**src/rtl/gp_reg_pkg.sv**
```systemverilog
// Shared types and default sizes for the general-purpose register file.
// The control unit uses the same defaults.
package gp_reg_pkg;

  typedef enum logic {
    REG_OP_INC = 1'b0,
    REG_OP_DEC = 1'b1
  } reg_op_e;

  localparam int GP_DATA_W   = 8;
  localparam int GP_NUM_REGS = 8;

endpackage

```
**src/rtl/gp_reg_cell.sv**
```systemverilog
// One register of the file: load, increment, decrement or hold.
// A load takes priority over inc/dec. Wrap is flagged only when an inc/dec is actually applied.
module gp_reg_cell
  import gp_reg_pkg::*;
#(
  parameter int          DATA_W  = GP_DATA_W,
  parameter logic [DATA_W-1:0] RST_VAL = '0
) (
  input  logic              clk,
  input  logic              rst_n,
  input  logic              ld,
  input  logic [DATA_W-1:0] ld_data,
  input  logic              op,
  input  logic              op_sel,
  output logic [DATA_W-1:0] q,
  output logic [DATA_W-1:0] nxt,
  output logic              wrap
);

  // NOTE: every always_comb output gets a default first so no path can infer a latch.
  always_comb begin
    nxt  = q;
    wrap = 1'b0;
    if (ld) begin
      nxt = ld_data;
    end else if (op) begin
      if (reg_op_e'(op_sel) == REG_OP_DEC) begin
        nxt  = q - 1'b1;
        wrap = (q == '0);
      end else begin
        nxt  = q + 1'b1;
        wrap = &q;
      end
    end
  end

  // NOTE: sequential state uses non-blocking assignments so all flops update together at the edge.
  always_ff @(posedge clk) begin
    if (!rst_n) q <= RST_VAL;
    else        q <= nxt;
  end

endmodule

```
**src/rtl/gp_reg_file.sv**
```systemverilog
// Register file with one write port, one inc/dec port and two registered read ports.
// Define GP_REG_FILE_BYPASS_EN for write-first reads; the default build is read-first.
module gp_reg_file
  import gp_reg_pkg::*;
#(
  parameter int          DATA_W   = GP_DATA_W,
  parameter int          NUM_REGS = GP_NUM_REGS,
  parameter logic [DATA_W-1:0] RST_VAL  = '0,
  localparam int         ADDR_W   = $clog2(NUM_REGS)
) (
  input  logic              clk,
  input  logic              rst_n,
  input  logic              wr_en,
  input  logic [ADDR_W-1:0] wr_addr,
  input  logic [DATA_W-1:0] wr_data,
  input  logic              op_en,
  input  logic [ADDR_W-1:0] op_addr,
  input  logic              op_sel,
  input  logic [ADDR_W-1:0] rd_addr_a,
  output logic [DATA_W-1:0] rd_data_a,
  input  logic [ADDR_W-1:0] rd_addr_b,
  output logic [DATA_W-1:0] rd_data_b,
  output logic              op_wrap,
  output logic              collide
);

  logic [NUM_REGS-1:0] ld_vec;
  logic [NUM_REGS-1:0] op_vec;
  logic [NUM_REGS-1:0] wrap_vec;
  logic [DATA_W-1:0]   q_arr   [NUM_REGS];
  logic [DATA_W-1:0]   nxt_arr [NUM_REGS];
  logic [DATA_W-1:0]   rd_a_c;
  logic [DATA_W-1:0]   rd_b_c;

  // Address decode; addresses at or beyond NUM_REGS match no cell, so they are ignored.
  for (genvar i = 0; i < NUM_REGS; i++) begin : g_cell
    assign ld_vec[i] = wr_en && (wr_addr == ADDR_W'(i));
    assign op_vec[i] = op_en && (op_addr == ADDR_W'(i));

    gp_reg_cell #(
      .DATA_W  (DATA_W),
      .RST_VAL (RST_VAL)
    ) u_cell (
      .clk     (clk),
      .rst_n   (rst_n),
      .ld      (ld_vec[i]),
      .ld_data (wr_data),
      .op      (op_vec[i]),
      .op_sel  (op_sel),
      .q       (q_arr[i]),
      .nxt     (nxt_arr[i]),
      .wrap    (wrap_vec[i])
    );
  end

  // Forwarding reads the cell's next value, which equals its current value when untouched.
  always_comb begin
    rd_a_c = '0;
    rd_b_c = '0;
    for (int i = 0; i < NUM_REGS; i++) begin
`ifdef GP_REG_FILE_BYPASS_EN
      if (rd_addr_a == ADDR_W'(i)) rd_a_c = nxt_arr[i];
      if (rd_addr_b == ADDR_W'(i)) rd_b_c = nxt_arr[i];
`else
      if (rd_addr_a == ADDR_W'(i)) rd_a_c = q_arr[i];
      if (rd_addr_b == ADDR_W'(i)) rd_b_c = q_arr[i];
`endif
    end
  end

  always_ff @(posedge clk) begin
    if (!rst_n) begin
      rd_data_a <= '0;
      rd_data_b <= '0;
      op_wrap   <= 1'b0;
      collide   <= 1'b0;
    end else begin
      rd_data_a <= rd_a_c;
      rd_data_b <= rd_b_c;
      op_wrap   <= |wrap_vec;
      collide   <= |(ld_vec & op_vec);
    end
  end

endmodule
```
**config.mk**
```make
export PLATFORM = ihp-sg13g2
export DESIGN_NAME = gp_reg_file
export DESIGN_NICKNAME = d
export VERILOG_FILES = /design/src/rtl/gp_reg_pkg.sv /design/src/rtl/gp_reg_cell.sv /design/src/rtl/gp_reg_file.sv
export SDC_FILE = /design/constraint.sdc
export NUM_CORES = 1
export LEC_CHECK = 0
export BUFFER_PORTS_ARGS = -buffer_cell sg13g2_buf_2
export CAP_MARGIN = 20
export CORE_MARGIN = 18
export CORE_UTILIZATION = 40
export CTS_BUF_LIST = sg13g2_buf_8 sg13g2_buf_16
export DETAILED_ROUTE_END_ITERATION = 10
export SETUP_SLACK_MARGIN = 0.2
export SYNTH_ARGS = -nofsm -noshare
export SYNTH_HDL_FRONTEND = slang
export SYNTH_SLANG_ARGS = --single-unit
```
**constraint.sdc**
```tcl
create_clock -name clk -period 1.8 [get_ports clk]
set_clock_uncertainty 0.1 [all_clocks]
set_input_delay 0.09 -clock clk [delete_from_list [all_inputs] [get_ports clk]]
set_output_delay 0.09 -clock clk [all_outputs]
set_load 0.02 [all_outputs]
```
Word-level counts from Yosys, hierarchy flattened
Cells that the tools add are included.
{"block": "totals", "reg_bits": 82, "latch_bits": 0, "ram_bits": 0, "rom_bits": 0, "output_inout_bits": 18, "elab_cells": 167, "memories": 0}
{"block": "classes", "n_addsub": 16, "mul": 0, "div": 0, "n_lt_le_gt_ge": 0, "n_eq_ne": 28, "shift": 0, "n_mux": 64, "n_bitwise": 1, "n_reduce_logical": 46}
{"cell": "2-to-1 mux 8 bit", "n": 40}
{"cell": "adder 8 x 1 -> 8 bit, second input constant", "n": 8}
{"cell": "logical NOT 8 bit", "n": 8}
{"cell": "AND reduction 8 bit", "n": 8}
{"cell": "subtractor 8 x 1 -> 8 bit, second input constant", "n": 8}
{"cell": "== test 3 bit, second input constant", "n": 16}
{"cell": "== test 3 x 2 -> 1 bit, second input constant", "n": 8}
{"cell": "2-to-1 mux 1 bit", "n": 24}
{"cell": "logical AND 1 bit", "n": 16}
{"cell": "nonzero test 2 bit", "n": 8}
{"cell": "OR reduction 8 bit", "n": 2}
{"cell": "== test 3 x 1 -> 1 bit, second input constant", "n": 4}
{"cell": "logical NOT 3 bit", "n": 4}
{"cell": "bitwise AND 8 bit", "n": 1}

Logic depth before layout (Yosys ltp)
Gate-level depths: netlist (run 1).
{"block": "depth", "ltp_word": 9, "ltp_mapped": 9}

Modules after synthesis
Synthesis (run 1) repeated with hierarchy kept, for this count alone.
{"block": "hier_totals", "cells_unflattened": 968, "hier_area_um2": 13574.4}
{"mod": "gp_reg_cell", "instances": 8, "cells_each": 97, "area_per_inst_um2": 1280.9}
{"mod": "gp_reg_file", "instances": 1, "cells_each": 192, "area_per_inst_um2": 3327.0}

Worst setup path before layout (run 1)
No wires, ideal clock.
{"block": "synth_path", "kind": "reg-to-reg", "startpoint": "register g_cell[0].u_cell.q[2]", "endpoint": "register op_wrap", "arrival_time_ps": 932, "required_time_ps": 1576, "setup_slack_ps": 644, "path_stages_with_launch": 7, "path_buffers": 0, "period_less_slack_ps": 1156, "path_cell_list": "dfrbpq_1 -> nor2b_1 -> and4_1 -> nand4_1 -> a221oi_1 -> nor4_1 -> a21oi_2"}
{"block": "synth_between", "elab_chain_len": 5}
{"element": "from (decl)", "line_no": "gp_reg_cell.sv:15", "text": "output logic [DATA_W-1:0] q,"}
{"element": "from (signal assigned)", "line_no": "gp_reg_cell.sv:40", "text": "else q <= nxt;"}
{"element": "AND reduction 8 bit or logical NOT 8 bit (tied branches)", "line_no": "gp_reg_cell.sv:32, gp_reg_cell.sv:29"}
{"element": "2-to-1 mux 1 bit *", "line_no": "gp_reg_cell.sv:27", "text": "if (reg_op_e'(op_sel) == REG_OP_DEC) begin"}
{"element": "2-to-1 mux 1 bit *", "line_no": "gp_reg_cell.sv:26", "text": "end else if (op) begin"}
{"element": "2-to-1 mux 1 bit *", "line_no": "gp_reg_cell.sv:24", "text": "if (ld) begin"}
{"element": "OR reduction 8 bit *", "line_no": "gp_reg_file.sv:80", "text": "op_wrap <= |wrap_vec;"}
{"element": "to (signal assigned)", "line_no": "gp_reg_file.sv:80"}
{"element": "to (decl)", "line_no": "gp_reg_file.sv:23", "text": "output logic op_wrap,"}
Every way passes the cells marked *; elsewhere a longest branch is shown, timed or not.
A chain may end at the register's enable or synchronous reset.

Final worst setup path (run 1)
{"block": "layout_path", "startpoint": "register g_cell[7].u_cell.q[0]", "endpoint": "register op_wrap"}
{"block": "layout_between", "elab_chain_len": 5}
{"element": "from (decl)", "line_no": "gp_reg_cell.sv:15"}
{"element": "from (signal assigned)", "line_no": "gp_reg_cell.sv:40"}
{"element": "AND reduction 8 bit or logical NOT 8 bit (tied branches)", "line_no": "gp_reg_cell.sv:32, gp_reg_cell.sv:29"}
{"element": "2-to-1 mux 1 bit *", "line_no": "gp_reg_cell.sv:27"}
{"element": "2-to-1 mux 1 bit *", "line_no": "gp_reg_cell.sv:26"}
{"element": "2-to-1 mux 1 bit *", "line_no": "gp_reg_cell.sv:24"}
{"element": "OR reduction 8 bit *", "line_no": "gp_reg_file.sv:80"}
Marks and branches as above.

==> qor.yml, run 1 <==
status: "finished with violations"
violations: "max-fanout violations"
dpl.hpwl_um: 21100
critical_path_required_ns: 1.88
crit_path_max_fanout: 8
grt_max_degree: 17
cts_buffers: 17
tap_cells: 0
synth_cell_type_count: 38
worstSetupEndpointType: "flip-flop"
wl_um: 27600
instances_no_fill: 979
grt_pass1_wl_um: 41700
nets: 992
synth_area_per_cell_um2: 14.1
wl_metal2_um: 13300
die_w_um: 210
drv_fanout: 1
via_per_inst: 6.19
coreArea_um2: 29600
drc: 0
power_leakage_nw: 1050
gr-total-overflow: 0
route.metal3.wl_um: 12900
yosys_warnings: 1
final.period_utilization_pct: 79.3
drv_slew: 0
cts-root-buf: "buf_8"
critPathKind: "flip-flop to flip-flop"
maxCapViolations: 0
die-area_um2: 44300
syn_inst: 861
h-tree-depth: 4
start_util_pct: 41.1
final-seq-area_um2: 4020
clk_latency_ns: 0.32
synth-seq-cells: 82
cts_tree: "built"
area_growth_pct: 11.2
wl_metal4_um: 1470
tightestPinTransition_ns: 0.401
first_pass_iters: 5
first_global_vias: 6012
rsz0062_at_grt: "no"
drtIter0Drc: 456
max_slew_margin_pct: 84.0
syn_area_um2: 12200
hold_path_class: "input pin to flip-flop"
max_freq_mhz: 701
portBuffers: 42
cts.sinks: 82
cts_buffer_depth: 2
multi_input_area_um2: 7070
fin_hold_ws_ns: 0.0137
io_pins: 43
n_antenna_cell: 0
antenna_left: 0
fillers: 1848
antenna_found_initial: 0
post-place-ws_ns: 0.303
fin_setup_tns_ns: 0
die_h_um: 210
track_usage_pct: 8.46
setup-violations-final: 0
power_density_nw_per_um2: 389
final-hold-violation-count: 0
num_rows: 45
drive_gt1_share_pct: 8.07
dpl.cell_count: 939
critPathLaunchType: "flip-flop"
avgRoutedWirePerCell_um: 28.2
place_congestion: 0.501
ys_seq_area_share_pct: 33.0
ir_drop_v: 0.00571
critPathArrivalTime_ns: 1.50
worst_slack_ns: 0.373
final_period_minus_worst_setup_slack_ns: 1.43
vias: 6059
cts.reportedPaths.clkPinSlew_ns: 0.03
## logic make-up (layout without fill, tap and decap cells)
family / after synthesis / count (layout) / share of synthesized area, %
other: 1 / 82 / 0.0596
buffers and inverters: 116 / 153 / 8.90
XOR/XNOR: 69 / 69 / 8.22
flip-flops: 82 / 82 / 33.0
AO/OA/AOI/OAI: 176 / 176 / 14.0
AND/OR/NAND/NOR: 377 / 377 / 27.4
multiplexers: 40 / 40 / 8.42
## worst max-delay path, cell delays in order, from the launching register on
cell	delay [ns]
dfrbpq_1	0.29
nor2b_2	0.22
nand4_1	0.17
o21ai_1	0.13
nand4_1	0.19
and4_1	0.15
a21oi_2	0.06
## cell usage in the layout, fill, tap and decap left out, types with 8 or more instances in the layout
cell type and instances:
nor2_1 96, dfrbpq_1 82, tiehi 82, a21oi_1 81, nand2_1 64, o21ai_1 60, buf_1 56, xnor2_1 46
and2_1 45, buf_2 45, nor3_1 26, nand2b_1 26, mux2_1 25, inv_1 25, nand3_1 24, xor2_1 23
nor2b_1 23, a22oi_1 21, buf_16 16, mux4_1 15, nand4_1 13, or2_1 12, nor4_1 12, a221oi_1 9
dlygate4sd3_1 9, nand3b_1 8
## cell type report
type | count | share of cell area, %
multi-input combinational | 662 | 52.2
sequential | 82 | 29.7
timing repair buffer | 111 | 7.21
clock buffer | 17 | 5.53
tie | 82 | 4.39
clock inverter | 14 | 0.563
inverter | 11 | 0.442
## routing by layer
| layer | share of wire, % | vias up | track usage [%] |
|---|---|---|---|
| Metal2 | 48 | 2711 | 19.7 |
| Metal5 | 0.27 | - | 0.0391 |
| Metal3 | 46 | 202 | 14.3 |
| Metal1 | - | 3139 | - |
| Metal4 | 5.3 | 7 | 0.389 |
## cells in the mapped netlist (all sizes together)
master	n	area, um^2
buf	105	1020
nor2	97	708
a21oi	83	764
dfrbpq	82	4020
nand2	64	464
o21ai	60	544
xnor2	46	668
and2	45	408
nand2b	30	294
nor2b	30	298
nor3	27	252
mux2	25	454
nand3	24	218
xor2	23	334
a22oi	21	228
mux4	15	572
nand4	13	142
nor4	13	152
or2	12	109
inv	11	59.9
a221oi	9	131
nand3b	8	102
and4	5	72.6
or3	4	50.8
a21o	3	38.1
or4	3	43.5
and3	2	25.4
tiehi	1	7.26
## per-stage QoR
stage | power [W] | utilization (%) | cell area [um^2]
floorplan | 0.00315 | - | 12800
global placement | 0.00328 | 42.4 | 12600
detailed placement | 0.00328 | 42.4 | 12600
CTS | 0.00530 | 45.6 | 13500
global route | 0.00548 | 45.7 | 13500
finish | 0.00527 | 45.7 | 13500
## final timing paths
kind | start | endpoint | slack, ns | depth (start not counted)
setup / recovery | g_cell[7].u_cell.q[0]$_SDFFE_PN0P_ | op_wrap$_SDFF_PN0_ | 0.37 | 6
hold / removal | wr_data[4] | g_cell[2].u_cell.q[4]$_SDFFE_PN0P_ | 0.01 | 3
setup reg to reg | g_cell[7].u_cell.q[0]$_SDFFE_PN0P_ | op_wrap$_SDFF_PN0_ | 0.37 | 6
hold reg to reg | g_cell[2].u_cell.q[6]$_SDFFE_PN0P_ | g_cell[2].u_cell.q[6]$_SDFFE_PN0P_ | 0.30 | 2
## registers in the layout (all words and copies together) (netlist names)
name and flops:
rd_data_a 8, op_wrap 1, collide 1, rd_data_b 8, g_cell.u_cell.q 64
## where the power goes
group	total, W	switching [W]	internal, W
registers	0.00267	0.0000957	0.00258
logic	0.000608	0.000322	0.000286
clock network	0.00199	0.000630	0.00136
total	0.00527	0.00105	0.00422
## what timing repair did
item,in CTS,in global routing
gates resized for setup,0,0
hold endpoints to repair,16,3
hold buffers,7,2
setup buffers,0,0
No activity file was read; power rests on OpenSTA's default activity.
==> run 2, diff against run 1 <==
==> constraint.sdc (replaced) <==
create_clock -name clk -period 1.5 [get_ports clk]
set_clock_uncertainty 0.1 [all_clocks]
set_input_delay 0.075 -clock clk [delete_from_list [all_inputs] [get_ports clk]]
set_output_delay 0.075 -clock clk [all_outputs]
set_load 0.02 [all_outputs]
==> qor.yml, run 2 (same netlist as run 1, synthesis figures left out) <==
status: "finished with violations"
violations: "max-fanout violations"
io_pins: 43  # unchanged
setup-violations-final: 0  # unchanged
fillers: 1810  # -2.1%
cpMaxStageDelayCell: "dfrbpq_1"
antenna_left: 0  # unchanged
vias: 6210  # +2.5%
max_slew_margin_pct: 87.1  # +3.1 points
drc: 0  # unchanged
hold_path_class: "input pin to flip-flop"
gr-total-overflow: 0  # unchanged
grt_max_degree: 17  # unchanged
drv_slew: 0  # unchanged
placed_cell_area_um2: 12700  # +1.1%
final_period_minus_worst_setup_slack_ns: 1.31  # -0.119 ns
num_rows: 45  # unchanged
grt_pass1_wl_um: 42400  # +1.6%
critPathLaunchType: "flip-flop"
die_h_um: 210  # unchanged
wl_metal2_um: 13600  # +2.4%
place_congestion: 0.504  # +0.52%
tap_cells: 0  # unchanged
cts_buffer_depth: 2  # unchanged
wl_um: 28000  # +1.3%
first_pass_iters: 4  # -1
final-seq-area_um2: 4040  # +0.54%
ir_drop_v: 0.0166  # +190%
fin_setup_tns_ns: 0  # unchanged
largestRegisters: "g_cell.u_cell.q (64), rd_data_a (8), rd_data_b (8)"
multi_input_area_um2: 7130  # +0.85%
drtIter0Drc: 385  # -16%
maxCapViolations: 0  # unchanged
worstRegToRegCells: 7  # +1
largest_register: "g_cell.u_cell.q"
wl_metal4_um: 1270  # -14%
tightestPinTransition_ns: 0.323  # -0.0771 ns
die_w_um: 210  # unchanged
crit_path_max_fanout: 5  # -3
top_layer_used: "Metal4"
avgRoutedWirePerCell_um: 27.9  # -1.2%
critPathKind: "flip-flop to flip-flop"
critPathArrivalTime_ns: 1.40  # -0.10 ns
clk_latency_ns: 0.31  # about the same
final_cell_area_um2: 13900  # +2.5%
fin_hold_ws_ns: 0.0246  # +0.0109 ns
final_common_cell: "nor2_1"
layout_common_cells: "94 x nor2_1, 82 x tiehi, 81 x a21oi_1"
instances_no_fill: 1004  # +2.6%
power_leakage_nw: 1040  # -1.1%
cts.sinks: 82  # unchanged
start_util_pct: 41.1  # unchanged
drive_gt1_share_pct: 10.8  # +2.7 points
critical_path_required_ns: 1.59  # -0.29 ns
cts_tree: "built"
post-route-util_pct: 46.8  # +1.1 points
crit_path_max_incr_delay_ns: 0.25  # -0.04 ns
largest_reg_flops: 64  # unchanged
cts.reportedPaths.clkPinSlew_ns: 0.03  # about the same
rsz0062_at_grt: "yes"
dpl.hpwl_um: 21300  # +0.89%
worstSetupEndpointType: "flip-flop"
cp_cell_sequence: "nand2b_1 > buf_1 > nor4_1 > o21ai_1 > xor2_1 > a21oi_1 > and2_1"
nets: 1017  # +2.5%
antenna_found_initial: 0  # unchanged
die-area_um2: 44300  # unchanged
first_global_vias: 5994  # -0.30%
max_freq_mhz: 765  # +9.1%
via_per_inst: 6.19  # about the same
holdPathStages: 4  # +1
power_density_nw_per_um2: 458  # +18%
cts-root-buf: "buf_8"
dpl.cell_count: 953  # +1.5%
coreArea_um2: 29600  # unchanged
route.metal3.wl_um: 13200  # +2.5%
track_usage_pct: 8.47  # about the same
final.period_utilization_pct: 87.2  # +7.9 points
cts_buffers: 17  # unchanged
portBuffers: 42  # unchanged
final-hold-violation-count: 0  # unchanged
area_growth_pct: 13.9
h-tree-depth: 4  # unchanged
n_antenna_cell: 0  # unchanged
drv_fanout: 1  # unchanged
-- run 2: cell count changes in the layout (fill, tap and decap cells not counted), moves of 4 or more --
cell	previous run	this run
nor3_1	26	21
nor3_2	1	6
dlygate4sd3_1	9	13
buf_1	56	72
buf_2	45	49
dfrbpq_2	0	12
dfrbpq_1	82	70
-- run 2: critical path, delay by kind of cell, from the launching register on --
family                 cells  cell delay, ns
buffers and inverters      1            0.12
AO/OA/AOI/OAI              2            0.20
AND/OR/NAND/NOR            3            0.43
XOR/XNOR                   1            0.11
flip-flops                 1            0.25
-- run 2: power by group --
group          switching [W]  internal, W  total, W
clock network       0.000754      0.00162   0.00238
logic               0.000405     0.000363  0.000768
registers           0.000109      0.00310   0.00321
total                0.00127      0.00509   0.00636
-- run 2: final timing paths --
check	from	endpoint	slack, ns
min reg2reg	g_cell[2].u_cell.q[6]$_SDFFE_PN0P_	g_cell[2].u_cell.q[6]$_SDFFE_PN0P_	0.29
max reg2reg	g_cell[5].u_cell.q[1]$_SDFFE_PN0P_	g_cell[5].u_cell.q[6]$_SDFFE_PN0P_	0.19
max	g_cell[5].u_cell.q[1]$_SDFFE_PN0P_	g_cell[5].u_cell.q[6]$_SDFFE_PN0P_	0.19
min	wr_addr[0]	g_cell[5].u_cell.q[2]$_SDFFE_PN0P_	0.02
-- run 2: stage by stage --
step                      setup WS [ns]  power (W)
final                             0.192    0.00636
after detailed placement         0.0927    0.00395
after global routing              0.135    0.00660
after global placement           0.0867    0.00394
after floorplan                   0.344    0.00378
after CTS                         0.202    0.00639
-- run 2: repair_timing --
item / in CTS / in global routing
pin swaps: 0 / 1
setup endpoints to repair: 1 / 21
setup buffers: 2 / 5
resized for setup: 7 / 18
cloned: 0 / 0
hold endpoints to repair: 29 / 0
hold buffers: 13 / 0
-- run 2: layout make-up --
cell class	count	area share (%)
flip-flops and latches	82	29.1
repair buffers	136	8.84
tie cells	82	4.29
clock buffers	17	5.40
inverters	11	0.431
multi-input cells	662	51.4
clock inverters	14	0.549
-- run 2: metal layers --
layer	up-vias	track usage (%)
Metal1	3192	-
Metal2	2843	19.7
Metal4	0	0.529
Metal3	175	14.3
Metal5	-	0
==> run 3, diff against run 2 <==
==> constraint.sdc (replaced) <==
create_clock -name clk -period 1.1 [get_ports clk]
set_clock_uncertainty 0.1 [all_clocks]
set_input_delay 0.055 -clock clk [delete_from_list [all_inputs] [get_ports clk]]
set_output_delay 0.055 -clock clk [all_outputs]
set_load 0.02 [all_outputs]
==> qor.yml, run 3 (same netlist as run 1, synthesis figures left out) <==
setup-violations-final: 26  # +26
grt_max_degree: 17  # unchanged
critPathKind: "flip-flop to flip-flop"
place_congestion: 0.510  # +1.3%
largest_register: "g_cell.u_cell.q"
drtIter0Drc: 408  # +6.0%
critPathBufInv: 2  # +1
wl_metal2_um: 16100  # +19%
n_antenna_cell: 0  # unchanged
clk_latency_ns: 0.30  # about the same
largestRegisters: "g_cell.u_cell.q (64), rd_data_a (8), rd_data_b (8)"
worstSetupEndpointType: "flip-flop"
num_rows: 45  # unchanged
drv_slew: 0  # unchanged
first_pass_iters: 5  # +1
power_leakage_nw: 909  # -13%
tightestPinTransition_ns: 0.232  # -0.0912 ns
netSwitchingFraction_pct: 20.9  # +0.93 points
io_pins: 43  # unchanged
worst_slack_ns: -0.130  # -0.322 ns
final_period_minus_worst_setup_slack_ns: 1.23  # -0.0775 ns
crit_path_max_fanout: 5  # unchanged
cts_buffers: 17  # unchanged
cts_buffer_depth: 2  # unchanged
p_clk_share_pct: 35.9  # -1.5 points
dpl.hpwl_um: 23500  # +10%
power.share.sequential_pct: 47.0  # -3.5 points
largest_reg_flops: 64  # unchanged
max_freq_mhz: 813  # +6.3%
power_density_nw_per_um2: 533  # +16%
area_growth_pct: 42.0
track_usage_pct: 9.60  # +1.1 points
portBuffers: 42  # unchanged
p_comb_share_pct: 17.1  # +5.0 points
die_w_um: 210  # unchanged
antenna_found_initial: 0  # unchanged
status: "finished with violations"
nets: 1227  # +21%
cts-root-buf: "buf_8"
antenna_left: 0  # unchanged
critical_path_required_ns: 1.18  # -0.41 ns
die-area_um2: 44300  # unchanged
wl_um: 32000  # +14%
coreArea_um2: 29600  # unchanged
avgRoutedWirePerCell_um: 26.3  # -5.7%
cts.reportedPaths.clkPinSlew_ns: 0.03  # about the same
fin_hold_ws_ns: 0.0453  # +0.0207 ns
gr-total-overflow: 0  # unchanged
drive_gt1_share_pct: 29.8  # +19 points
drv_fanout: 1  # unchanged
cts_tree: "built"
die_h_um: 210  # unchanged
final-hold-violation-count: 0  # unchanged
vias: 7040  # +13%
final.period_utilization_pct: 112  # +25 points
maxCapViolations: 0  # unchanged
grt_pass1_wl_um: 47900  # +13%
internal_power_w: 0.00730  # +43%
drc: 0  # unchanged
cp_cell_sequence: "nor2b_2 > buf_2 > buf_8 > nand3_1 > nor3_2 > o21ai_1 > xor2_1 > a21oi_1"
first_global_vias: 6968  # +16%
hold_path_class: "input pin to flip-flop"
start_util_pct: 41.1  # unchanged
final_common_cell: "buf_1"
tap_cells: 0  # unchanged
via_per_inst: 5.79  # -6.3%
critPathArrivalTime_ns: 1.31  # -0.09 ns
ir_drop_v: 0.0167  # +0.89%
h-tree-depth: 4  # unchanged
wl_metal4_um: 1620  # +28%
crit_path_max_incr_delay_ns: 0.20  # -0.05 ns
cts.sinks: 82  # unchanged
critPathLaunchType: "flip-flop"
switching_power_w: 0.00193  # +52%
cpMaxStageDelayCell: "dfrbpq_2"
cpLargestDelayFamily: "simple AND/OR/NAND/NOR gates"
rsz0062_at_grt: "yes"
violations: "max-fanout violations, negative setup slack"
route.metal3.wl_um: 14200  # +7.8%
max_slew_margin_pct: 90.7  # +3.6 points
layout_common_cells: "159 x buf_1, 94 x buf_2, 82 x tiehi"
power.total_w: 0.00923  # +45%
run 3: final timing paths:
kind	startpoint	end	slack [ns]	depth (start not counted)
worst max-delay path	g_cell[7].u_cell.q[0]$_SDFFE_PN0P_	g_cell[7].u_cell.q[6]$_SDFFE_PN0P_	-0.13	8
worst min register to register	g_cell[3].u_cell.q[4]$_SDFFE_PN0P_	g_cell[3].u_cell.q[4]$_SDFFE_PN0P_	0.29	2
worst max register to register	g_cell[7].u_cell.q[0]$_SDFFE_PN0P_	g_cell[7].u_cell.q[6]$_SDFFE_PN0P_	-0.13	8
worst min-delay path	rd_addr_b[0]	rd_data_b[1]$_SDFF_PN0_	0.05	4
run 3: per-layer routing:
layer	share of wire (%)	global-route usage (%)	vias up
Metal5	0.038	0	-
Metal4	5.1	0.369	4
Metal3	44	15.6	243
Metal2	50	23.3	3169
Metal1	-	-	3624
run 3: worst min-delay path, cell delays in order:
cell     delay, ns
buf_2         0.12
mux4_1        0.13
nand2_2       0.04
a21oi_2       0.06
run 3: final cells by class:
class / instances / area, um^2
clock buffer: 17 / 749
clock inverter: 15 / 81.6
fill: 1601 / 12300
inverter: 11 / 61.7
multi-input combinational: 662 / 7610
sequential: 82 / 4120
tie: 82 / 595
timing repair buffer: 346 / 4090
run 3: repair_timing:
| action | in CTS | in global routing |
|---|---|---|
| pin swaps | 84 | 88 |
| hold buffers | 11 | 0 |
| cloned | 0 | 0 |
| gates resized for setup | 193 | 75 |
| endpoints found under the setup margin | 75 | 74 |
| hold endpoints to repair | 37 | 0 |
| setup buffers | 31 | 19 |
run 3: per-stage QoR:
stage	util, %	cells	worst slack, ns	instance area [um^2]	setup TNS, ns
3_3_place_gp	48.9	1122	-0.192	14500	-3.29
2_1_floorplan	-	942	-0.0173	13300	-0.0502
3_5_place_dp	48.9	1122	-0.202	14500	-4.28
5_1_grt	58.4	1215	-0.233	17300	-4.15
6_report	58.4	1215	-0.130	17300	-1.51
4_1_cts	56.5	1196	-0.118	16700	-0.904
run 3: power by group through the flow:
| stage | Clock (W) | Sequential (W) | Combinational [W] |
|---|---|---|---|
| final | 0.00331 | 0.00434 | 0.00158 |
| after floorplan | 0 | 0.00432 | 0.000938 |
| after global routing | 0.00350 | 0.00434 | 0.00170 |
| after CTS | 0.00337 | 0.00433 | 0.00147 |
| after global placement | 0 | 0.00433 | 0.00125 |
| after detailed placement | 0 | 0.00433 | 0.00126 |
